$ cat src/rtl/mem_stage_pkg.sv
// Shared definitions for the memory stage: FSM state encoding and byte-lane constants.
package mem_stage_pkg;
   typedef enum logic [1:0] {
      S_IDLE = 2'd0,
      S_REQ  = 2'd1,
      S_DONE = 2'd2
   } mem_state_e;

   localparam logic [3:0] BE_WORD  = 4'hF;
   localparam logic [3:0] BE_LANE0 = 4'h1;
   localparam int         LANE_W   = 8;
endpackage

$ cat src/rtl/mem_align.sv
// Byte-lane steering: store replication and byte enables, load lane select with sign extension.
module mem_align
   import mem_stage_pkg::*;
(
   input  logic        mem_type,
   input  logic [1:0]  addr_lo,
   input  logic [31:0] data_t,
   input  logic [31:0] rdata,
   output logic [31:0] wdata,
   output logic [3:0]  be,
   output logic [31:0] load_data
);
   logic [LANE_W-1:0] lane_byte;

   always_comb begin
      case (addr_lo)
         2'd0:    lane_byte = rdata[7:0];
         2'd1:    lane_byte = rdata[15:8];
         2'd2:    lane_byte = rdata[23:16];
         default: lane_byte = rdata[31:24];
      endcase
      be        = mem_type ? (BE_LANE0 << addr_lo) : BE_WORD;
      wdata     = mem_type ? {4{data_t[7:0]}} : data_t;
      load_data = mem_type ? {{(32-LANE_W){lane_byte[LANE_W-1]}}, lane_byte} : rdata;
   end
endmodule

$ cat src/rtl/mem_stage.sv
// Memory pipeline stage: data-memory bus access with timeout, branch/jump redirect, writeback registers.
module mem_stage
   import mem_stage_pkg::*;
#(
   parameter int TIMEOUT = 16,
   parameter int TO_W    = 5
) (
   input  logic        clk,
   input  logic        reset,
   input  logic        we,
   input  logic        is_branch,
   input  logic        alu_zero,
   input  logic        is_jump,
   input  logic [31:0] pc_branch,
   input  logic [31:0] pc_jump,
   input  logic        mem_read,
   input  logic        mem_write,
   input  logic        mem_type,
   input  logic        mem_to_reg,
   input  logic        reg_write,
   input  logic [31:0] alu_out,
   input  logic [31:0] data_t,
   input  logic [4:0]  reg_addr,
   output logic        dmem_req,
   output logic        dmem_we,
   output logic [31:0] dmem_addr,
   output logic [31:0] dmem_wdata,
   output logic [3:0]  dmem_be,
   input  logic        dmem_ack,
   input  logic [31:0] dmem_rdata,
   output logic        stall,
   output logic        pc_src,
   output logic [31:0] pc_target,
   output logic [4:0]  reg_probe,
   output logic [31:0] data_probe,
   output logic        write_probe,
   output logic        wb_reg_write,
   output logic        wb_mem_to_reg,
   output logic [31:0] wb_alu_out,
   output logic [31:0] wb_mem_data,
   output logic [4:0]  wb_reg_addr,
   output logic        addr_error,
   output logic        bus_error,
   output mem_state_e  dbg_state
);
   logic            access, misaligned, start, in_req;
   logic [31:0]     load_data, lane_wdata;
   logic [3:0]      lane_be;
   mem_state_e      state_q;
   logic [TO_W-1:0] cnt_q;
   logic            bus_err_pend_q;
   logic [31:0]     rdata_q;
   logic            wb_reg_write_q, wb_mem_to_reg_q, addr_error_q, bus_error_q;
   logic [31:0]     wb_alu_out_q, wb_mem_data_q;
   logic [4:0]      wb_reg_addr_q;

   mem_align u_align (
      .mem_type  (mem_type),
      .addr_lo   (alu_out[1:0]),
      .data_t    (data_t),
      .rdata     (dmem_rdata),
      .wdata     (lane_wdata),
      .be        (lane_be),
      .load_data (load_data)
   );

   always_comb begin
      access     = mem_read | mem_write;
      misaligned = access & ~mem_type & (alu_out[1:0] != 2'b00);
      start      = access & ~misaligned;
      in_req     = (state_q == S_REQ);
   end

   // Bus outputs come from held execute inputs, so they stay stable for the whole request.
   assign dmem_req   = in_req;
   assign dmem_we    = in_req & mem_write;
   assign dmem_addr  = in_req ? {alu_out[31:2], 2'b00} : 32'd0;
   assign dmem_wdata = in_req ? lane_wdata : 32'd0;
   assign dmem_be    = in_req ? lane_be : 4'd0;
   assign stall      = reset & (((state_q == S_IDLE) & start) | in_req);

   assign pc_src      = (is_branch & alu_zero) | is_jump;
   assign pc_target   = is_jump ? pc_jump : pc_branch;
   assign reg_probe   = reg_addr;
   assign data_probe  = alu_out;
   assign write_probe = reg_write & ~mem_to_reg;

   assign wb_reg_write  = wb_reg_write_q;
   assign wb_mem_to_reg = wb_mem_to_reg_q;
   assign wb_alu_out    = wb_alu_out_q;
   assign wb_mem_data   = wb_mem_data_q;
   assign wb_reg_addr   = wb_reg_addr_q;
   assign addr_error    = addr_error_q;
   assign bus_error     = bus_error_q;
   assign dbg_state     = state_q;

   always_ff @(posedge clk or negedge reset) begin
      if (!reset) begin
         state_q         <= S_IDLE;
         cnt_q           <= '0;
         bus_err_pend_q  <= 1'b0;
         rdata_q         <= '0;
         wb_reg_write_q  <= 1'b0;
         wb_mem_to_reg_q <= 1'b0;
         wb_alu_out_q    <= '0;
         wb_mem_data_q   <= '0;
         wb_reg_addr_q   <= '0;
         addr_error_q    <= 1'b0;
         bus_error_q     <= 1'b0;
      end else begin
         case (state_q)
            S_IDLE: begin
               cnt_q <= '0;
               if (start) begin
                  state_q <= S_REQ;
               end else if (we) begin
                  wb_reg_write_q  <= reg_write & ~misaligned;
                  wb_mem_to_reg_q <= mem_to_reg & ~misaligned;
                  wb_alu_out_q    <= alu_out;
                  wb_mem_data_q   <= '0;
                  wb_reg_addr_q   <= reg_addr;
                  addr_error_q    <= misaligned;
                  bus_error_q     <= 1'b0;
               end
            end
            S_REQ: begin
               // An ack on the last allowed cycle still completes the access normally.
               if (dmem_ack) begin
                  rdata_q        <= mem_read ? load_data : 32'd0;
                  bus_err_pend_q <= 1'b0;
                  state_q        <= S_DONE;
               end else if (cnt_q == TO_W'(TIMEOUT - 1)) begin
                  rdata_q        <= '0;
                  bus_err_pend_q <= 1'b1;
                  state_q        <= S_DONE;
               end else begin
                  cnt_q <= cnt_q + TO_W'(1);
               end
            end
            S_DONE: begin
               state_q        <= S_IDLE;
               cnt_q          <= '0;
               bus_err_pend_q <= 1'b0;
               if (we) begin
                  wb_reg_write_q  <= reg_write & ~bus_err_pend_q;
                  wb_mem_to_reg_q <= mem_to_reg;
                  wb_alu_out_q    <= alu_out;
                  wb_mem_data_q   <= rdata_q;
                  wb_reg_addr_q   <= reg_addr;
                  addr_error_q    <= 1'b0;
                  bus_error_q     <= bus_err_pend_q;
               end
            end
            default: state_q <= S_IDLE;
         endcase
      end
   end
endmodule
$ cat config.mk
export PLATFORM = asap7
export DESIGN_NAME = mem_stage
export DESIGN_NICKNAME = d
export VERILOG_FILES = /design/src/rtl/mem_stage_pkg.sv /design/src/rtl/mem_align.sv /design/src/rtl/mem_stage.sv
export SDC_FILE = /design/constraint.sdc
export NUM_CORES = 1
export LEC_CHECK = 0
export BUFFER_PORTS_ARGS = -buffer_cell BUFx2_ASAP7_75t_R
export CAP_MARGIN = 5
export CORE_ASPECT_RATIO = 1.75
export CORE_UTILIZATION = 45
export CORNER = BC
export CTS_BUF_LIST = BUFx4_ASAP7_75t_R BUFx8_ASAP7_75t_R BUFx16f_ASAP7_75t_R
export CTS_CLUSTER_SIZE = 25
export DETAILED_ROUTE_END_ITERATION = 8
export PLACE_DENSITY = 0.88
export SLEW_MARGIN = 5
export SYNTH_ARGS = -nofsm -noshare
export SYNTH_HDL_FRONTEND = slang
export SYNTH_SLANG_ARGS = --single-unit
export TNS_END_PERCENT = 100
$ cat constraint.sdc
# times in ps, capacitances in fF
create_clock -name clk -period 262 [get_ports clk]
set_input_delay 39.3 -clock clk [delete_from_list [all_inputs] [get_ports clk]]
set_output_delay 39.3 -clock clk [all_outputs]
set_load 1 [all_outputs]
$ cat asap7_excerpts/config.mk
# Some lines of asap7/config.mk
# A value set with ?= is a default, which the design's own settings replace.
export DONT_USE_CELLS          = *x1p*_ASAP7* *xp*_ASAP7*
export DONT_USE_CELLS          += SDF* ICG*
export MIN_ROUTING_LAYER       ?= M2
export MIN_CLK_ROUTING_LAYER   ?= M4
export MAX_ROUTING_LAYER       ?= M7
$ cat asap7_excerpts/tech.lef
# Some lines of asap7/lef/asap7_tech_1x_201209.lef
LAYER M2
  TYPE ROUTING ;
  DIRECTION HORIZONTAL ;
  WIDTH 0.018 ;
  PITCH 0.045 0.036 ;
END M2
LAYER M3
  TYPE ROUTING ;
  DIRECTION VERTICAL ;
  PITCH 0.036 ;
  WIDTH 0.018 ;
END M3
LAYER M4
  TYPE ROUTING ;
  DIRECTION HORIZONTAL ;
  PITCH 0.048 ;
  WIDTH 0.024 ;
END M4
LAYER M5
  TYPE ROUTING ;
  DIRECTION VERTICAL ;
  PITCH 0.048 ;
  WIDTH 0.024 ;
END M5
LAYER M6
  TYPE ROUTING ;
  DIRECTION HORIZONTAL ;
  PITCH 0.064 ;
  WIDTH 0.032 ;
END M6
LAYER M7
  TYPE ROUTING ;
  DIRECTION VERTICAL ;
  PITCH 0.064 ;
  WIDTH 0.032 ;
  TYPE ROUTING ;
  DIRECTION VERTICAL ;
END M7
# Some lines of asap7/lef/asap7sc7p5t_28_R_1x_220121a.lef
SITE asap7sc7p5t
  CLASS CORE ;
  SIZE 0.054 BY 0.270 ;
END asap7sc7p5t
$ cat asap7_excerpts/setRC.tcl
# Some lines of asap7/setRC.tcl
# Resistance in kohm and capacitance in fF, per um of wire. Final timing uses extracted values instead.
set_layer_rc -layer M2 -resistance 4.62311E-02 -capacitance 1.84542E-01
set_layer_rc -layer M3 -resistance 3.63251E-02 -capacitance 1.53955E-01
set_layer_rc -layer M4 -resistance 2.03083E-02 -capacitance 1.89434E-01
set_layer_rc -layer M5 -resistance 1.93005E-02 -capacitance 1.71593E-01
set_layer_rc -layer M6 -resistance 1.18619E-02 -capacitance 1.76146E-01
set_layer_rc -layer M7 -resistance 1.25311E-02 -capacitance 1.47030E-01
set_wire_rc -signal -resistance 3.23151E-02 -capacitance 1.73323E-01
set_wire_rc -clock -resistance 5.13971E-02 -capacitance 1.44549E-01
$ cat asap7_excerpts/cells.lib
/* Excerpt of the cell library that the flow read, with its values unchanged. Cells: for some kinds
   of gate, the type with the most instances after synthesis of run 1. Some cells of the worst setup
   path after layout of run 1 are included. Some of that path's arcs have their delay table, with
   only the index points near the path's slews and loads. Units and nominal conditions, the same in
   each file, are given once. Other cells, attributes and tables are omitted. */
/* asap7/lib/NLDM/asap7sc7p5t_AO_RVT_FF_nldm_211120.lib.gz */
library (asap7sc7p5t_AO_RVT_FF_nldm_211120) {
  delay_model : table_lookup;
  capacitive_load_unit (1,ff);
  leakage_power_unit : "1pW";
  time_unit : "1ps";
  voltage_unit : "1V";
  input_threshold_pct_fall : 50;
  input_threshold_pct_rise : 50;
  nom_temperature : 0;
  nom_voltage : 0.77;
  output_threshold_pct_fall : 50;
  output_threshold_pct_rise : 50;
  slew_lower_threshold_pct_fall : 10;
  slew_lower_threshold_pct_rise : 10;
  slew_upper_threshold_pct_fall : 90;
  slew_upper_threshold_pct_rise : 90;
  operating_conditions (PVT_0P77V_0C) {
    process : 1;
    temperature : 0;
    voltage : 0.77;
  }
  cell (AO21x1_ASAP7_75t_R) {
    area : 0.08748;
    leakage_power () {
      value : 82.0151;
    }
    pin (Y) {
      direction : output;
      function : "(A1 * A2) + (B)";
      max_capacitance : 46.08;
    }
    pin (A1) {
      direction : input;
      capacitance : 0.620008;
      rise_capacitance : 0.620008;
      fall_capacitance : 0.611597;
    }
    pin (A2) {
      direction : input;
      capacitance : 0.634173;
      rise_capacitance : 0.634173;
      fall_capacitance : 0.634001;
    }
    pin (B) {
      direction : input;
      capacitance : 0.634463;
      rise_capacitance : 0.626818;
      fall_capacitance : 0.634463;
    }
  }
}
/* asap7/lib/NLDM/asap7sc7p5t_INVBUF_RVT_FF_nldm_220122.lib.gz */
library (asap7sc7p5t_INVBUF_RVT_FF_nldm_211120) {
  lu_table_template (delay_template_7x7_x1) {
    variable_1 : input_net_transition;
    variable_2 : total_output_net_capacitance;
  }
  cell (BUFx10_ASAP7_75t_R) {
    area : 0.20412;
    pin (Y) {
      direction : output;
      function : "A";
      max_capacitance : 368.64;
      timing () {
        related_pin : "A";
        timing_sense : positive_unate;
        timing_type : combinational;
        cell_rise (delay_template_7x7_x1) {
          index_1 ("10, 20");
          index_2 ("23.04, 46.08, 92.16");
          values ( \
            "22.6443, 29.5095, 42.6653", \
            "25.6677, 32.5066, 45.6621" \
          );
        }
      }
    }
    pin (A) {
      direction : input;
      capacitance : 1.3354;
      rise_capacitance : 1.33381;
      fall_capacitance : 1.3354;
    }
  }
  cell (BUFx2_ASAP7_75t_R) {
    area : 0.0729;
    leakage_power () {
      value : 86.9786;
    }
    pin (Y) {
      direction : output;
      function : "A";
      max_capacitance : 92.16;
      timing () {
        related_pin : "A";
        timing_sense : positive_unate;
        timing_type : combinational;
        cell_rise (delay_template_7x7_x1) {
          index_1 ("5, 10");
          index_2 ("1.44, 2.88");
          values ( \
            "12.833, 15.1458", \
            "14.375, 16.6819" \
          );
        }
      }
    }
    pin (A) {
      direction : input;
      capacitance : 0.577042;
      rise_capacitance : 0.577042;
      fall_capacitance : 0.576706;
    }
  }
  cell (INVx1_ASAP7_75t_R) {
    area : 0.04374;
    leakage_power () {
      value : 32.6162;
    }
    pin (Y) {
      direction : output;
      function : "!A";
      max_capacitance : 46.08;
    }
    pin (A) {
      direction : input;
      capacitance : 0.683716;
      rise_capacitance : 0.683678;
      fall_capacitance : 0.683716;
    }
  }
  cell (INVx2_ASAP7_75t_R) {
    area : 0.05832;
    pin (Y) {
      direction : output;
      function : "!A";
      max_capacitance : 92.16;
      timing () {
        related_pin : "A";
        timing_sense : negative_unate;
        timing_type : combinational;
        cell_rise (delay_template_7x7_x1) {
          index_1 ("20, 40");
          index_2 ("2.88, 5.76");
          values ( \
            "11.2629, 15.8389", \
            "14.9511, 21.1601" \
          );
        }
      }
    }
    pin (A) {
      direction : input;
      capacitance : 1.32045;
      rise_capacitance : 1.31949;
      fall_capacitance : 1.32045;
    }
  }
}
/* asap7/lib/NLDM/asap7sc7p5t_SIMPLE_RVT_FF_nldm_211120.lib.gz */
library (asap7sc7p5t_SIMPLE_RVT_FF_nldm_250407) {
  lu_table_template (delay_template_7x7) {
    variable_1 : input_net_transition;
    variable_2 : total_output_net_capacitance;
  }
  cell (AND2x2_ASAP7_75t_R) {
    area : 0.08748;
    cell_leakage_power : 91.3895;
    leakage_power () {
      value : 91.3895;
    }
    pin (Y) {
      direction : output;
      function : "(A * B)";
      max_capacitance : 92.16;
    }
    pin (A) {
      direction : input;
      capacitance : 0.565527;
      rise_capacitance : 0.565527;
      fall_capacitance : 0.554236;
    }
    pin (B) {
      direction : input;
      capacitance : 0.577011;
      rise_capacitance : 0.576139;
      fall_capacitance : 0.577011;
    }
  }
  cell (AND3x1_ASAP7_75t_R) {
    area : 0.08748;
    pin (Y) {
      direction : output;
      function : "(A * B * C)";
      max_capacitance : 46.08;
      timing () {
        related_pin : "B";
        timing_sense : positive_unate;
        timing_type : combinational;
        cell_rise (delay_template_7x7) {
          index_1 ("40, 80, 160");
          index_2 ("0.72, 1.44, 2.88");
          values ( \
            "22.2795, 24.9614, 29.5257", \
            "26.2325, 28.9676, 33.5729", \
            "31.7725, 34.6854, 39.4779" \
          );
        }
      }
    }
    pin (A) {
      direction : input;
      capacitance : 0.653322;
      rise_capacitance : 0.652422;
      fall_capacitance : 0.653322;
    }
    pin (B) {
      direction : input;
      capacitance : 0.612447;
      rise_capacitance : 0.612447;
      fall_capacitance : 0.601276;
    }
    pin (C) {
      direction : input;
      capacitance : 0.645417;
      rise_capacitance : 0.645417;
      fall_capacitance : 0.633478;
    }
  }
}
/* asap7/lib/NLDM/asap7sc7p5t_SEQ_RVT_FF_nldm_220123.lib */
library (asap7sc7p5t_SEQ_RVT_FF_nldm_220123) {
  lu_table_template (delay_template_7x7) {
    variable_1 : input_net_transition;
    variable_2 : total_output_net_capacitance;
  }
  cell (DFFASRHQNx1_ASAP7_75t_R) {
    area : 0.37908;
    leakage_power () {
      value : 190.671;
    }
    pin (QN) {
      direction : output;
      function : "IQN";
      max_capacitance : 46.08;
      timing () {
        related_pin : "CLK";
        timing_sense : non_unate;
        timing_type : rising_edge;
        cell_fall (delay_template_7x7) {
          index_1 ("5, 10");
          index_2 ("1.44, 2.88");
          values ( \
            "40.4407, 46.7566", \
            "41.9779, 48.2945" \
          );
        }
      }
    }
    pin (CLK) {
      direction : input;
      capacitance : 0.503152;
      rise_capacitance : 0.503152;
      fall_capacitance : 0.502958;
    }
    pin (D) {
      direction : input;
      capacitance : 0.623429;
      rise_capacitance : 0.623429;
      fall_capacitance : 0.620511;
    }
    pin (RESETN) {
      direction : input;
      capacitance : 0.802909;
      rise_capacitance : 0.802909;
      fall_capacitance : 0.800303;
    }
    pin (SETN) {
      direction : input;
      capacitance : 1.16446;
      rise_capacitance : 1.16211;
      fall_capacitance : 1.16446;
    }
    ff (IQN,IQNN) {
      clear : "!SETN";
      clocked_on : "CLK";
      next_state : "!D";
      preset : "!RESETN";
    }
  }
}
Cells and area after synthesis of run 1, for the excerpt's cell types --
Instances and area:
- INVx1 | count 116, total area 5.074 um^2
- DFFASRHQNx1 | count 113, total area 42.836 um^2
- AO21x1 | count 95, total area 8.311 um^2
- BUFx2 | count 94, total area 6.853 um^2
- AND2x2 | count 71, total area 6.211 um^2
- AND3x1 | count 53, total area 4.636 um^2
- INVx2 | count 2, total area 0.117 um^2
- other types (21) | count 212, total area 23.226 um^2
- total | count 756, total area 97.263 um^2

Worst setup path after layout of run 1, arc by arc --
With extracted wires. A load is pins plus wire; the timer also models wire resistance, so a delay can differ from the table's value at that load.
Launch: kind reg2out, clock arrival at the launching flip-flop 78.3 ps
Arc by arc:
- DFFASRHQNx1 | arc CLK -> QN, edge in and out rise -> fall, wire delay to the input 0.0 ps, input slew 9.9 ps, load capacitance 2.84 fF, arc delay 48.0 ps, output arrival 126.3 ps
- INVx2 | arc A -> Y, edge in and out fall -> rise, wire delay to the input 0.2 ps, input slew 27.0 ps, load capacitance 3.64 fF, arc delay 13.8 ps, output arrival 140.3 ps
- BUFx10 | arc A -> Y, edge in and out rise -> rise, wire delay to the input 0.2 ps, input slew 17.6 ps, load capacitance 39.30 fF, arc delay 22.3 ps, output arrival 162.8 ps
- AND3x1 | arc B -> Y, edge in and out rise -> rise, wire delay to the input 27.9 ps, input slew 90.6 ps, load capacitance 0.63 fF, arc delay 26.6 ps, output arrival 217.3 ps
- BUFx2 | arc A -> Y, edge in and out rise -> rise, wire delay to the input 0.0 ps, input slew 9.9 ps, load capacitance 1.42 fF, arc delay 14.3 ps, output arrival 231.6 ps
At the end point: arrival 231.8 ps, required time 222.7 ps, path slack -9.1 ps

==> summary.md, run 1 <==
| Metric | Value |
|---|---|
| # DRC | `0` |
| Violated checks | `negative hold slack, negative setup slack` |
| Vias in the first global route | `approximately 9,100` |
| Tightest Hold Check Type | `in -> async` |
| Core area | `~210 sq um` |
| Number of cell rows | `just over 70` |
| Clk pwr share | `0.303` |
| Die Span X | `13.1 microns` |
| NumNets Final | `around 1,500` |
| Max cap viols | `0` |
| Hold Slack | `-0.421 ps` |
| CTS tree | `done` |
| H-Tree Depth | `4` |
| Global route total overflow | `0` |
| Worst clock skew | `approximately 6.5 ps` |
| Port buffer count | `just under 400` |
| Slew at the pin closest to its max-slew limit | `between 200 and 250 ps` |
| Largest net degree at the start of global routing | `114` |
| Clock Latency Late Sink | `80 ps` |
| Cells after Synth | `approximately 760` |
| Post-DP HPWL | `approximately 2300 microns` |
| Wire per inst | `roughly 2.2 microns` |
| Max rail drop VDD | `10,900 uV` |
| TNS Setup | `-150 ps` |
| P_leak | `slightly below 80 nW` |
| Antenna cells | `0` |
| Synth warnings | `1` |
| Final-layout fill cell count | `1,004` |
| Switching power | `around 1.1 mW` |
| Final setup vio count | `27` |
| Mapped cell area | `just under 100 sq um` |
| Total number of vias | `9,724` |
| Total clock sinks | `between 100 and 150` |
| Critical Path Fanout Max | `just under 50` |
| Netlist cell types | `28` |
| Worst Setup Path Type | `reg -> out` |
| R2R Setup Slk | `22 ps` |
| Period utilization | `1.03` |
| Die height | `~21 microns` |
| Combinational Power Share | `0.408` |
| Drt initial violations | `208` |
| First-pass GRT wire length | `approximately 4800 microns` |
| RSZ-0062 raised after global routing | `true` |
| Total global-route track usage | `0.133` |
| Pwr dens | `between 20,000 and 25,000 nW/um^2` |
| Worst Path Arrival | `around 230 ps` |
| Minimum clock period | `roughly 270 ps` |
| Reg2reg start | `dbg_state[1]$_DFFE_PN0P_` |
| R2R depth | `6` |
| Tot Pwr | `approximately 3.3 mW` |
| Status | `complete, but fails checks` |
| Syn Area/Cell | `about 0.13 sq um` |
| Post-route setup slack | `-9.06 ps` |
| Area Growth Syn to Fin | `49.3%` |
| Required @ worst endpoint | `roughly 220 ps` |
| Share of post-route cells with drive strength above 1 | `0.541` |
| Die area | `281 sq um` |
| Final Slew Violations | `0` |
| Antenna Nets Post-Route | `0` |
| Root buffer cell | `BUFx4` |
| Vias per std cell | `between 6 and 7` |
| CTS max path bufs | `2` |
| Drt first pass iters | `6` |
| Worst R2R End | `wb_mem_to_reg$_DFFE_PN0P_` |
| Flip-flop and latch count after synthesis | `113` |
| Sequential share of power | `0.289` |
| Initial Utilization | `0.458` |
| Routability cong. | `0.622` |
| Num CTS Buffers | `17` |
| Sw Ratio | `0.319` |
| I/O Pins | `394` |
| Seq/Total Area, Yosys | `0.440` |
| Place WS | `between 30 and 40 ps` |
| Slew HR | `0.327` |
| Crit start category | `flip-flop` |
| Reg clk slew, reported paths | `roughly 10 ps` |
| Final Routed Wirelength | `roughly 3200 microns` |
| Internal power | `2.28 mW` |
| Most used DFF post-synth | `DFFASRHQNx1` |
| Post-synth ARST share | `1.00` |
| Critical Path Sink Type | `output port` |
| Fin. Hold Viols | `2` |
| Max Fclk | `approximately 3.7 GHz` |
==> routing by layer <==
layer / track usage / vias up / wire (microns)
M7: 0 / - / 0
M6: 0 / 0 / 0
M5: 0.0539 / 2 / 182
M4: 0.0531 / 205 / 482
M3: 0.292 / 1064 / 1640
M2: 0.252 / 4926 / 896
M1: - / 3527 / -
==> cells by family (layout without fill, tap and decap cells) <==
logic type	Yosys count	after routing	synth area share
other	2	115	0.000899
and+or+nand+nor	226	226	0.210
buffers and inverters	216	675	0.129
DFF	113	113	0.440
AOI/OAI and AO/OA	199	199	0.219
==> cells in the final DEF (no fill, tap or decap), drive strengths merged <==
master / instances
TIEHI: 113
AO211: 1
AO32: 1
AOI21: 2
OR3: 51
AND3: 53
TIELO: 2
AO21: 95
AND4: 35
OR4: 3
AO22: 8
OAI21: 5
INV: 129
OA211: 9
AO221: 32
OA21: 46
NAND2: 6
AND2: 71
OR2: 2
NOR2: 5
DFFASRHQN: 113
BUF: 546
==> timing repair <==
item / CTS / global route
setup endpoints to repair: 65 / 53
setup buffers: 2 / 4
gates cloned: 1 / 1
hold buffers: 106 / 2
hold endpoints to repair: 128 / 4
gates resized for setup: 13 / 13
pin swaps: 1 / 4
==> power by group through the flow <==
stage | combinational (mW) | sequential [mW] | clock, mW
global placement | 1.25 | 0.974 | 0
finish | 1.37 | 0.968 | 1.01
CTS | 1.32 | 0.966 | 1.01
detailed placement | 1.26 | 0.976 | 0
global route | 1.42 | 0.976 | 1.04
floorplan | 0.841 | 0.969 | 0
==> area by class of cell <==
class	instances	area, sq um	share of cell area
repair buffers	524	39.4	0.271
repair inverters	1	0.0583	0.000402
multi-input cells	425	41.8	0.288
flip-flops and latches	113	42.8	0.295
tie cells	115	5.03	0.0346
well taps	142	4.14	0.0285
clock inverters	10	0.714	0.00492
clock buffers	22	5.96	0.0411
inverters	118	5.29	0.0364
==> critical path, stage by stage, from the launching register on <==
cell	delay (ps)
DFFASRHQNx1	48
INVx2	14
BUFx10	22
AND3x1	27
BUFx2	14
==> through the flow <==
step	instances	util	area, sq um	hold slack (ps)
finish	1470	0.684	145	-0.421
CTS	1463	0.679	144	0.105
floorplan	869	-	102	22.4
detailed placement	1322	0.609	129	40.3
global route	1470	0.684	145	0.732
global placement	1322	0.609	129	39.8
==> synthesized netlist by cell type, types with 7 or more instances <==
master,n,area [sq um]
AO221x1,7,1.02
DFFASRHQNx1,113,42.8
OA21x2,46,4.69
OA211x2,9,1.05
AND2x2,71,6.21
AO22x1,8,1.05
INVx1,116,5.07
BUFx2,94,6.85
AND4x1,35,3.57
AO221x2,25,4.01
OR3x1,49,4.29
AND3x1,53,4.64
AO21x1,95,8.31
==> worst max path at each step <==
stage                              from                      end  cells past startpoint
6_report       dbg_state[0]$_DFFE_PN0P_             dmem_addr[8]                      4
3_3_place_gp   dbg_state[0]$_DFFE_PN0P_   rdata_q[9]$_DFFE_PN0P_                      5
4_1_cts        dbg_state[0]$_DFFE_PN0P_                    stall                      4
5_1_grt        dbg_state[0]$_DFFE_PN0P_            dmem_addr[14]                      4
2_1_floorplan  dbg_state[0]$_DFFE_PN0P_               dmem_be[1]                      6
3_5_place_dp   dbg_state[0]$_DFFE_PN0P_  rdata_q[11]$_DFFE_PN0P_                      5
No activity file was read; power rests on OpenSTA's default activity.
==> inputs of run 2 (changes only) <==
SKIP_LAST_GASP = 1   (was unset)
==> run 2 against run 1 <==
The run still ends with negative hold slack, negative setup slack unresolved. Worst setup slack worse by 2.4 ps. Fmax fell by 0.88%. First-iteration DRC count shrank 10%. Sequential share of layout area barely moved. Clock power about the same. Largest power group unchanged.
==> summary.md, run 2 (synthesis gave the netlist of run 1 again) <==
| Metric | Value |
|---|---|
| NumNets Final | `1,492` |
| Crit start category | `flip-flop` |
| Area Growth Syn to Fin | `49.3%` |
| Tightest Hold Check Type | `in -> async` |
| Worst-path cell chain | `INVx2, BUFx10, AND3x1, BUFx2` |
| Highest-count cells in the layout ignoring fill and taps | `BUFx2 (498), INVx1 (115), DFFASRHQNx1 (113), TIEHIx1 (113), AO21x1 (95)` |
| R2R depth | `6` |
| # DRC | `0` |
| Initial Utilization | `0.458` |
| Period utilization | `1.04` |
| Routability cong. | `around 0.62` |
| Post-route setup slack | `-11.5 ps` |
| Worst Setup Path Type | `reg -> out` |
| Post-DP HPWL | `2320 microns` |
| Worst Path Arrival | `234 ps` |
| Die area | `about 280 sq um` |
| Wire length on M4 | `between 400 and 500 microns` |
| M3 wire length | `roughly 1600 microns` |
| Wire per inst | `2.18 microns` |
| Global route total overflow | `0` |
| CP startpoint | `dbg_state[0]$_DFFE_PN0P_` |
| Max Fclk | `3.66 GHz` |
| Worst clock skew | `~6.4 ps` |
| Slew HR | `0.324` |
| Drt initial violations | `187` |
| Reg clk slew, reported paths | `10 ps` |
| P_leak | `77.6 nW` |
| Largest net degree at the start of global routing | `approximately 110` |
| Commonest non-fill, non-tap cell in the layout | `BUFx2` |
| M2 Wirelength | `between 800 and 900 microns` |
| CTS max path bufs | `2` |
| Antenna cells | `0` |
| Critical Path Sink Type | `output port` |
| Antenna Nets Post-Route | `0` |
| Status | `complete, but fails checks` |
| Violated checks | `negative hold slack, negative setup slack` |
| Vias in the first global route | `9,096` |
| Finished Core Util | `0.684` |
| Port buffer count | `around 400` |
| R2R Setup Slk | `22 ps` |
| Critical Path Fanout Max | `49` |
| Slew at the pin closest to its max-slew limit | `around 220 ps` |
| Placed cells | `about 1,300` |
| Total global-route track usage | `0.133` |
| H-Tree Depth | `4` |
| Reg2reg start | `dbg_state[1]$_DFFE_PN0P_` |
| Fin. Hold Viols | `2` |
| CP delay by family, top | `buffers and inverters` |
| Slowest-stage cell, CP | `DFFASRHQNx1` |
| Pwr dens | `roughly 23,000 nW/um^2` |
| Required @ worst endpoint | `about 220 ps` |
| Total clock sinks | `around 110` |
| RSZ-0062 raised after global routing | `true` |
| Reg area | `about 43 sq um` |
| Share of post-route cells with drive strength above 1 | `0.541` |
| Multi-input gate area | `~42 sq um` |
| Max cap viols | `0` |
| CTS tree | `done` |
| Max rail drop VDD | `between 10,000 and 15,000 uV` |
| Minimum clock period | `273 ps` |
| Final-layout fill cell count | `1,006` |
| Clock Latency Late Sink | `80 ps` |
| Die Span X | `13.1 microns` |
| CP max stage delay | `~48 ps` |
| Total number of vias | `around 9,700` |
| Die height | `roughly 21 microns` |
| Number of cell rows | `71` |
| Worst R2R End | `wb_mem_to_reg$_DFFE_PN0P_` |
| Final Slew Violations | `0` |
| Hold Slack | `-0.313 ps` |
| First-pass GRT wire length | `~4800 microns` |
| Final std cells w/o fill | `roughly 1,500` |
| Bufs and invs on worst path | `3` |
| Vias per std cell | `approximately 6.6` |
| Num CTS Buffers | `17` |
| Tot Pwr | `~3.3 mW` |
| I/O Pins | `slightly below 400` |
| Drt first pass iters | `4` |
| Final Routed Wirelength | `approximately 3200 microns` |
| Root buffer cell | `BUFx4` |
| Core area | `between 200 and 250 sq um` |
| Final setup vio count | `28` |
-- run 2: changes by cell type in the layout (fill, tap and decap cells not counted) --
cell | before | now
BUFx3 | 17 | 18
BUFx4f | 2 | 1
-- run 2: cell type report --
type	instances	share of cell area
clock buffers	22	0.0411
clock inverters	10	0.00492
repair inverters	1	0.000402
tie cells	115	0.0346
flip-flops and latches	113	0.295
well taps	142	0.0285
multi-input cells	425	0.288
repair buffers	524	0.271
inverters	118	0.0365
-- run 2: worst max path at each step --
stage	cells past startpoint	slack [ps]	endpoint
2_1_floorplan	6	59	dmem_be[1]
4_1_cts	4	-0.7	stall
3_5_place_dp	5	30	rdata_q[11]$_DFFE_PN0P_
3_3_place_gp	5	32	rdata_q[9]$_DFFE_PN0P_
6_report	4	-11	dmem_addr[8]
5_1_grt	4	-7	dmem_addr[14]
-- run 2: where the power goes --
| group | total [mW] | internal, mW | leakage (nW) | switching (mW) |
|---|---|---|---|---|
| Clock | 1.01 | 0.684 | 6.38 | 0.329 |
| Sequential | 0.968 | 0.890 | 12.5 | 0.0775 |
| Combinational | 1.37 | 0.707 | 58.7 | 0.660 |
| Total | 3.35 | 2.28 | 77.6 | 1.07 |
-- run 2: worst reg2reg max path, stage delays in order, from the launching register on --
cell and delay [ps]:
DFFASRHQNx1 56, OA21x2 22, OA21x2 18, BUFx3 23
OR2x2 59, AO22x1 33, BUFx2 13
-- run 2: timing repair --
| action | 4_1_cts | 5_1_grt |
|---|---|---|
| gates cloned | 1 | 1 |
| pin swaps | 1 | 4 |
| resized for setup | 13 | 12 |
| endpoints found under the hold margin | 128 | 4 |
| setup buffers | 2 | 4 |
| hold buffers | 106 | 2 |
| endpoints found under the setup margin | 65 | 53 |
-- run 2: through the flow --
stage / setup slack (ps) / TNS, ps / area [sq um]
5_1_grt: -7.16 / -177 / 145
3_5_place_dp: 30.3 / 0 / 129
6_report: -11.5 / -219 / 145
4_1_cts: -0.674 / -0.900 / 144
3_3_place_gp: 31.8 / 0 / 129
2_1_floorplan: 59.0 / 0 / 102
-- run 2: metal layers --
layer,vias up,GRT usage
M1,3527,-
M7,-,0
M5,2,0.0539
M4,204,0.0531
M6,0,0
M3,1059,0.292
M2,4914,0.252
==> inputs of run 3 (changes only) <==
SETUP_SLACK_MARGIN = 50.0   (was unset)
==> run 3 against run 2 <==
Sequential power about the same. The flow now finishes without violations. Worst setup slack better by 15 ps. Critical path depth up 2. Combinational power up 18%. Non-clock buffer count up 28. Critical endpoint is now stall. Clock-buffer cell count unchanged. Sequential cell count unchanged. Largest power group unchanged. Fmax up 5.8%.
==> summary.md, run 3 (synthesis gave the netlist of run 1 again) <==
| Metric | Value |
|---|---|
| Critical Path Sink Type | `output port` |
| Pwr dens | `roughly 24,000 nW/um^2` |
| Worst clock skew | `around 6.4 ps` |
| M3 wire length | `1780 microns` |
| Die area | `approximately 280 sq um` |
| Vias per std cell | `~6.8` |
| GRT busiest layer | `M3` |
| Antenna cells | `0` |
| Drt initial violations | `~230` |
| H-Tree Depth | `4` |
| Initial Utilization | `0.458` |
| Post-DP HPWL | `2320 microns` |
| Core area | `between 200 and 250 sq um` |
| Worst Setup Path Type | `reg -> out` |
| Routability cong. | `a little over 0.6` |
| Slew HR | `0.478` |
| Hold Path Depth | `4` |
| Final setup vio count | `0` |
| Area Growth Syn to Fin | `57.2%` |
| Period utilization | `0.986` |
| Share of post-route cells with drive strength above 1 | `0.553` |
| Fin. Hold Viols | `0` |
| M2 Wirelength | `around 950 microns` |
| Final Slew Violations | `0` |
| Worst Path Arrival | `between 200 and 250 ps` |
| NumNets Final | `approximately 1,500` |
| P_leak | `~87 nW` |
| Die Span X | `13.1 microns` |
| Final Routed Wirelength | `3490 microns` |
| Number of cell rows | `around 70` |
| Max rail drop VDD | `12,400 uV` |
| GR Util M2 | `0.271` |
| Global route total overflow | `0` |
| CTS max path bufs | `2` |
| Worst-path cell chain | `BUFx6f, OA21x2, OA21x2, AO21x1, AND2x2, BUFx3` |
| Wire per inst | `approximately 2.3 microns` |
| Crit start category | `flip-flop` |
| Port buffer count | `just under 400` |
| Slew at the pin closest to its max-slew limit | `167 ps` |
| CP max stage delay | `43 ps` |
| Tot Pwr | `around 3.6 mW` |
| R2R depth | `10` |
| Reg clk slew, reported paths | `10 ps` |
| Commonest non-fill, non-tap cell in the layout | `BUFx2` |
| Minimum clock period | `roughly 260 ps` |
| Slowest-stage cell, CP | `DFFASRHQNx1` |
| Root buffer cell | `BUFx4` |
| Highest-count cells in the layout ignoring fill and taps | `BUFx2 (442), INVx1 (115), DFFASRHQNx1 (113), TIEHIx1 (113), AO21x1 (95)` |
| Vias in the first global route | `about 9,500` |
| Status | `finished clean` |
| I/O Pins | `about 390` |
| Final-layout fill cell count | `roughly 900` |
| CP dominant cell by count | `OA21x2` |
| Die height | `21.4 microns` |
| Tightest Hold Check Type | `in -> reg` |
| Max cap viols | `0` |
| Num CTS Buffers | `17` |
| Required @ worst endpoint | `223 ps` |
| Wire length on M4 | `between 500 and 600 microns` |
| Clock Latency Late Sink | `80 ps` |
| First-pass GRT wire length | `~5200 microns` |
| Total global-route track usage | `0.146` |
| Largest net degree at the start of global routing | `around 110` |
| Total number of vias | `slightly above 10,000` |
| Critical Path Fanout Max | `5` |
| Total clock sinks | `113` |
| RSZ-0062 raised after global routing | `true` |
| TNS Setup | `0 ps` |
| M4 usage | `0.0589` |
| Drt first pass iters | `6` |
| # DRC | `0` |
| Antenna Nets Post-Route | `0` |
| Routing usage on M3 | `0.321` |
| CTS tree | `done` |
| Max Fclk | `just under 4 GHz` |
==> run 3: cell types whose count changed in the layout (fill, tap and decap cells not counted), sizes merged <==
cell,before,now
NAND2,6,7
OA211,9,12
BUF,546,574
==> run 3: repair_timing <==
action | in CTS | in global routing
endpoints found under the hold margin | 134 | 32
endpoints found under the setup margin | 134 | 165
hold buffers | 104 | 2
pin swaps | 12 | 15
gates resized for setup | 109 | 50
setup buffers | 19 | 9
cloned | 13 | 0
==> run 3: layout make-up <==
cell class | count | area (sq um) | area share
multi-input cells | 429 | 43.1 | 0.282
clock buffers | 22 | 5.96 | 0.0390
repair buffers | 552 | 45.7 | 0.299
clock inverters | 10 | 0.714 | 0.00467
tie cells | 115 | 5.03 | 0.0329
repair inverters | 1 | 0.117 | 0.000763
well taps | 142 | 4.14 | 0.0271
inverters | 118 | 5.29 | 0.0346
flip-flops and latches | 113 | 42.8 | 0.280
==> run 3: per-stage QoR <==
step	hold slack, ps	util	cells	area [sq um]	worst slack (ps)
after CTS	0.105	0.707	1490	150	3.27
after global routing	0.126	0.721	1502	153	-4.39
after floorplan	22.4	-	869	102	59.0
after global placement	39.8	0.609	1322	129	31.8
after detailed placement	40.3	0.609	1322	129	30.3
final	2.76	0.721	1502	153	3.61
==> run 3: worst paths after layout <==
| kind | from | end | slack [ps] |
|---|---|---|---|
| max in group asynchronous | reset | wb_mem_data[18]$_DFFE_PN0P_ | 152 |
| min in group asynchronous | reset | wb_reg_addr[1]$_DFFE_PN0P_ | 9 |
| max | dbg_state[1]$_DFFE_PN0P_ | stall | 4 |
| min reg2reg | addr_error$_DFFE_PN0P_ | addr_error$_DFFE_PN0P_ | 40 |
| max reg2reg | dbg_state[0]$_DFFE_PN0P_ | rdata_q[25]$_DFFE_PN0P_ | 22 |
| min | reg_addr[4] | wb_reg_addr[4]$_DFFE_PN0P_ | 3 |
==> run 3: worst max-delay path, delay by kind of cell (launching register included) <==
family / cells / cell delay (ps)
buffers and inverters: 2 / 29
and+or+nand+nor: 1 / 16
DFF: 1 / 43
AOI/OAI and AO/OA: 3 / 52
==> run 3: where the power goes <==
group	internal, mW	switching [mW]	leakage, nW
registers	0.890	0.0776	12.5
clock network	0.683	0.331	6.38
logic	0.890	0.734	67.6
==> run 3: per-layer routing <==
layer | up-vias | share of wire
M1 | 3601 | -
M2 | 5201 | 0.27
M3 | 1170 | 0.51
M4 | 234 | 0.16
M5 | 2 | 0.059
M6 | 0 | 0
M7 | - | 0
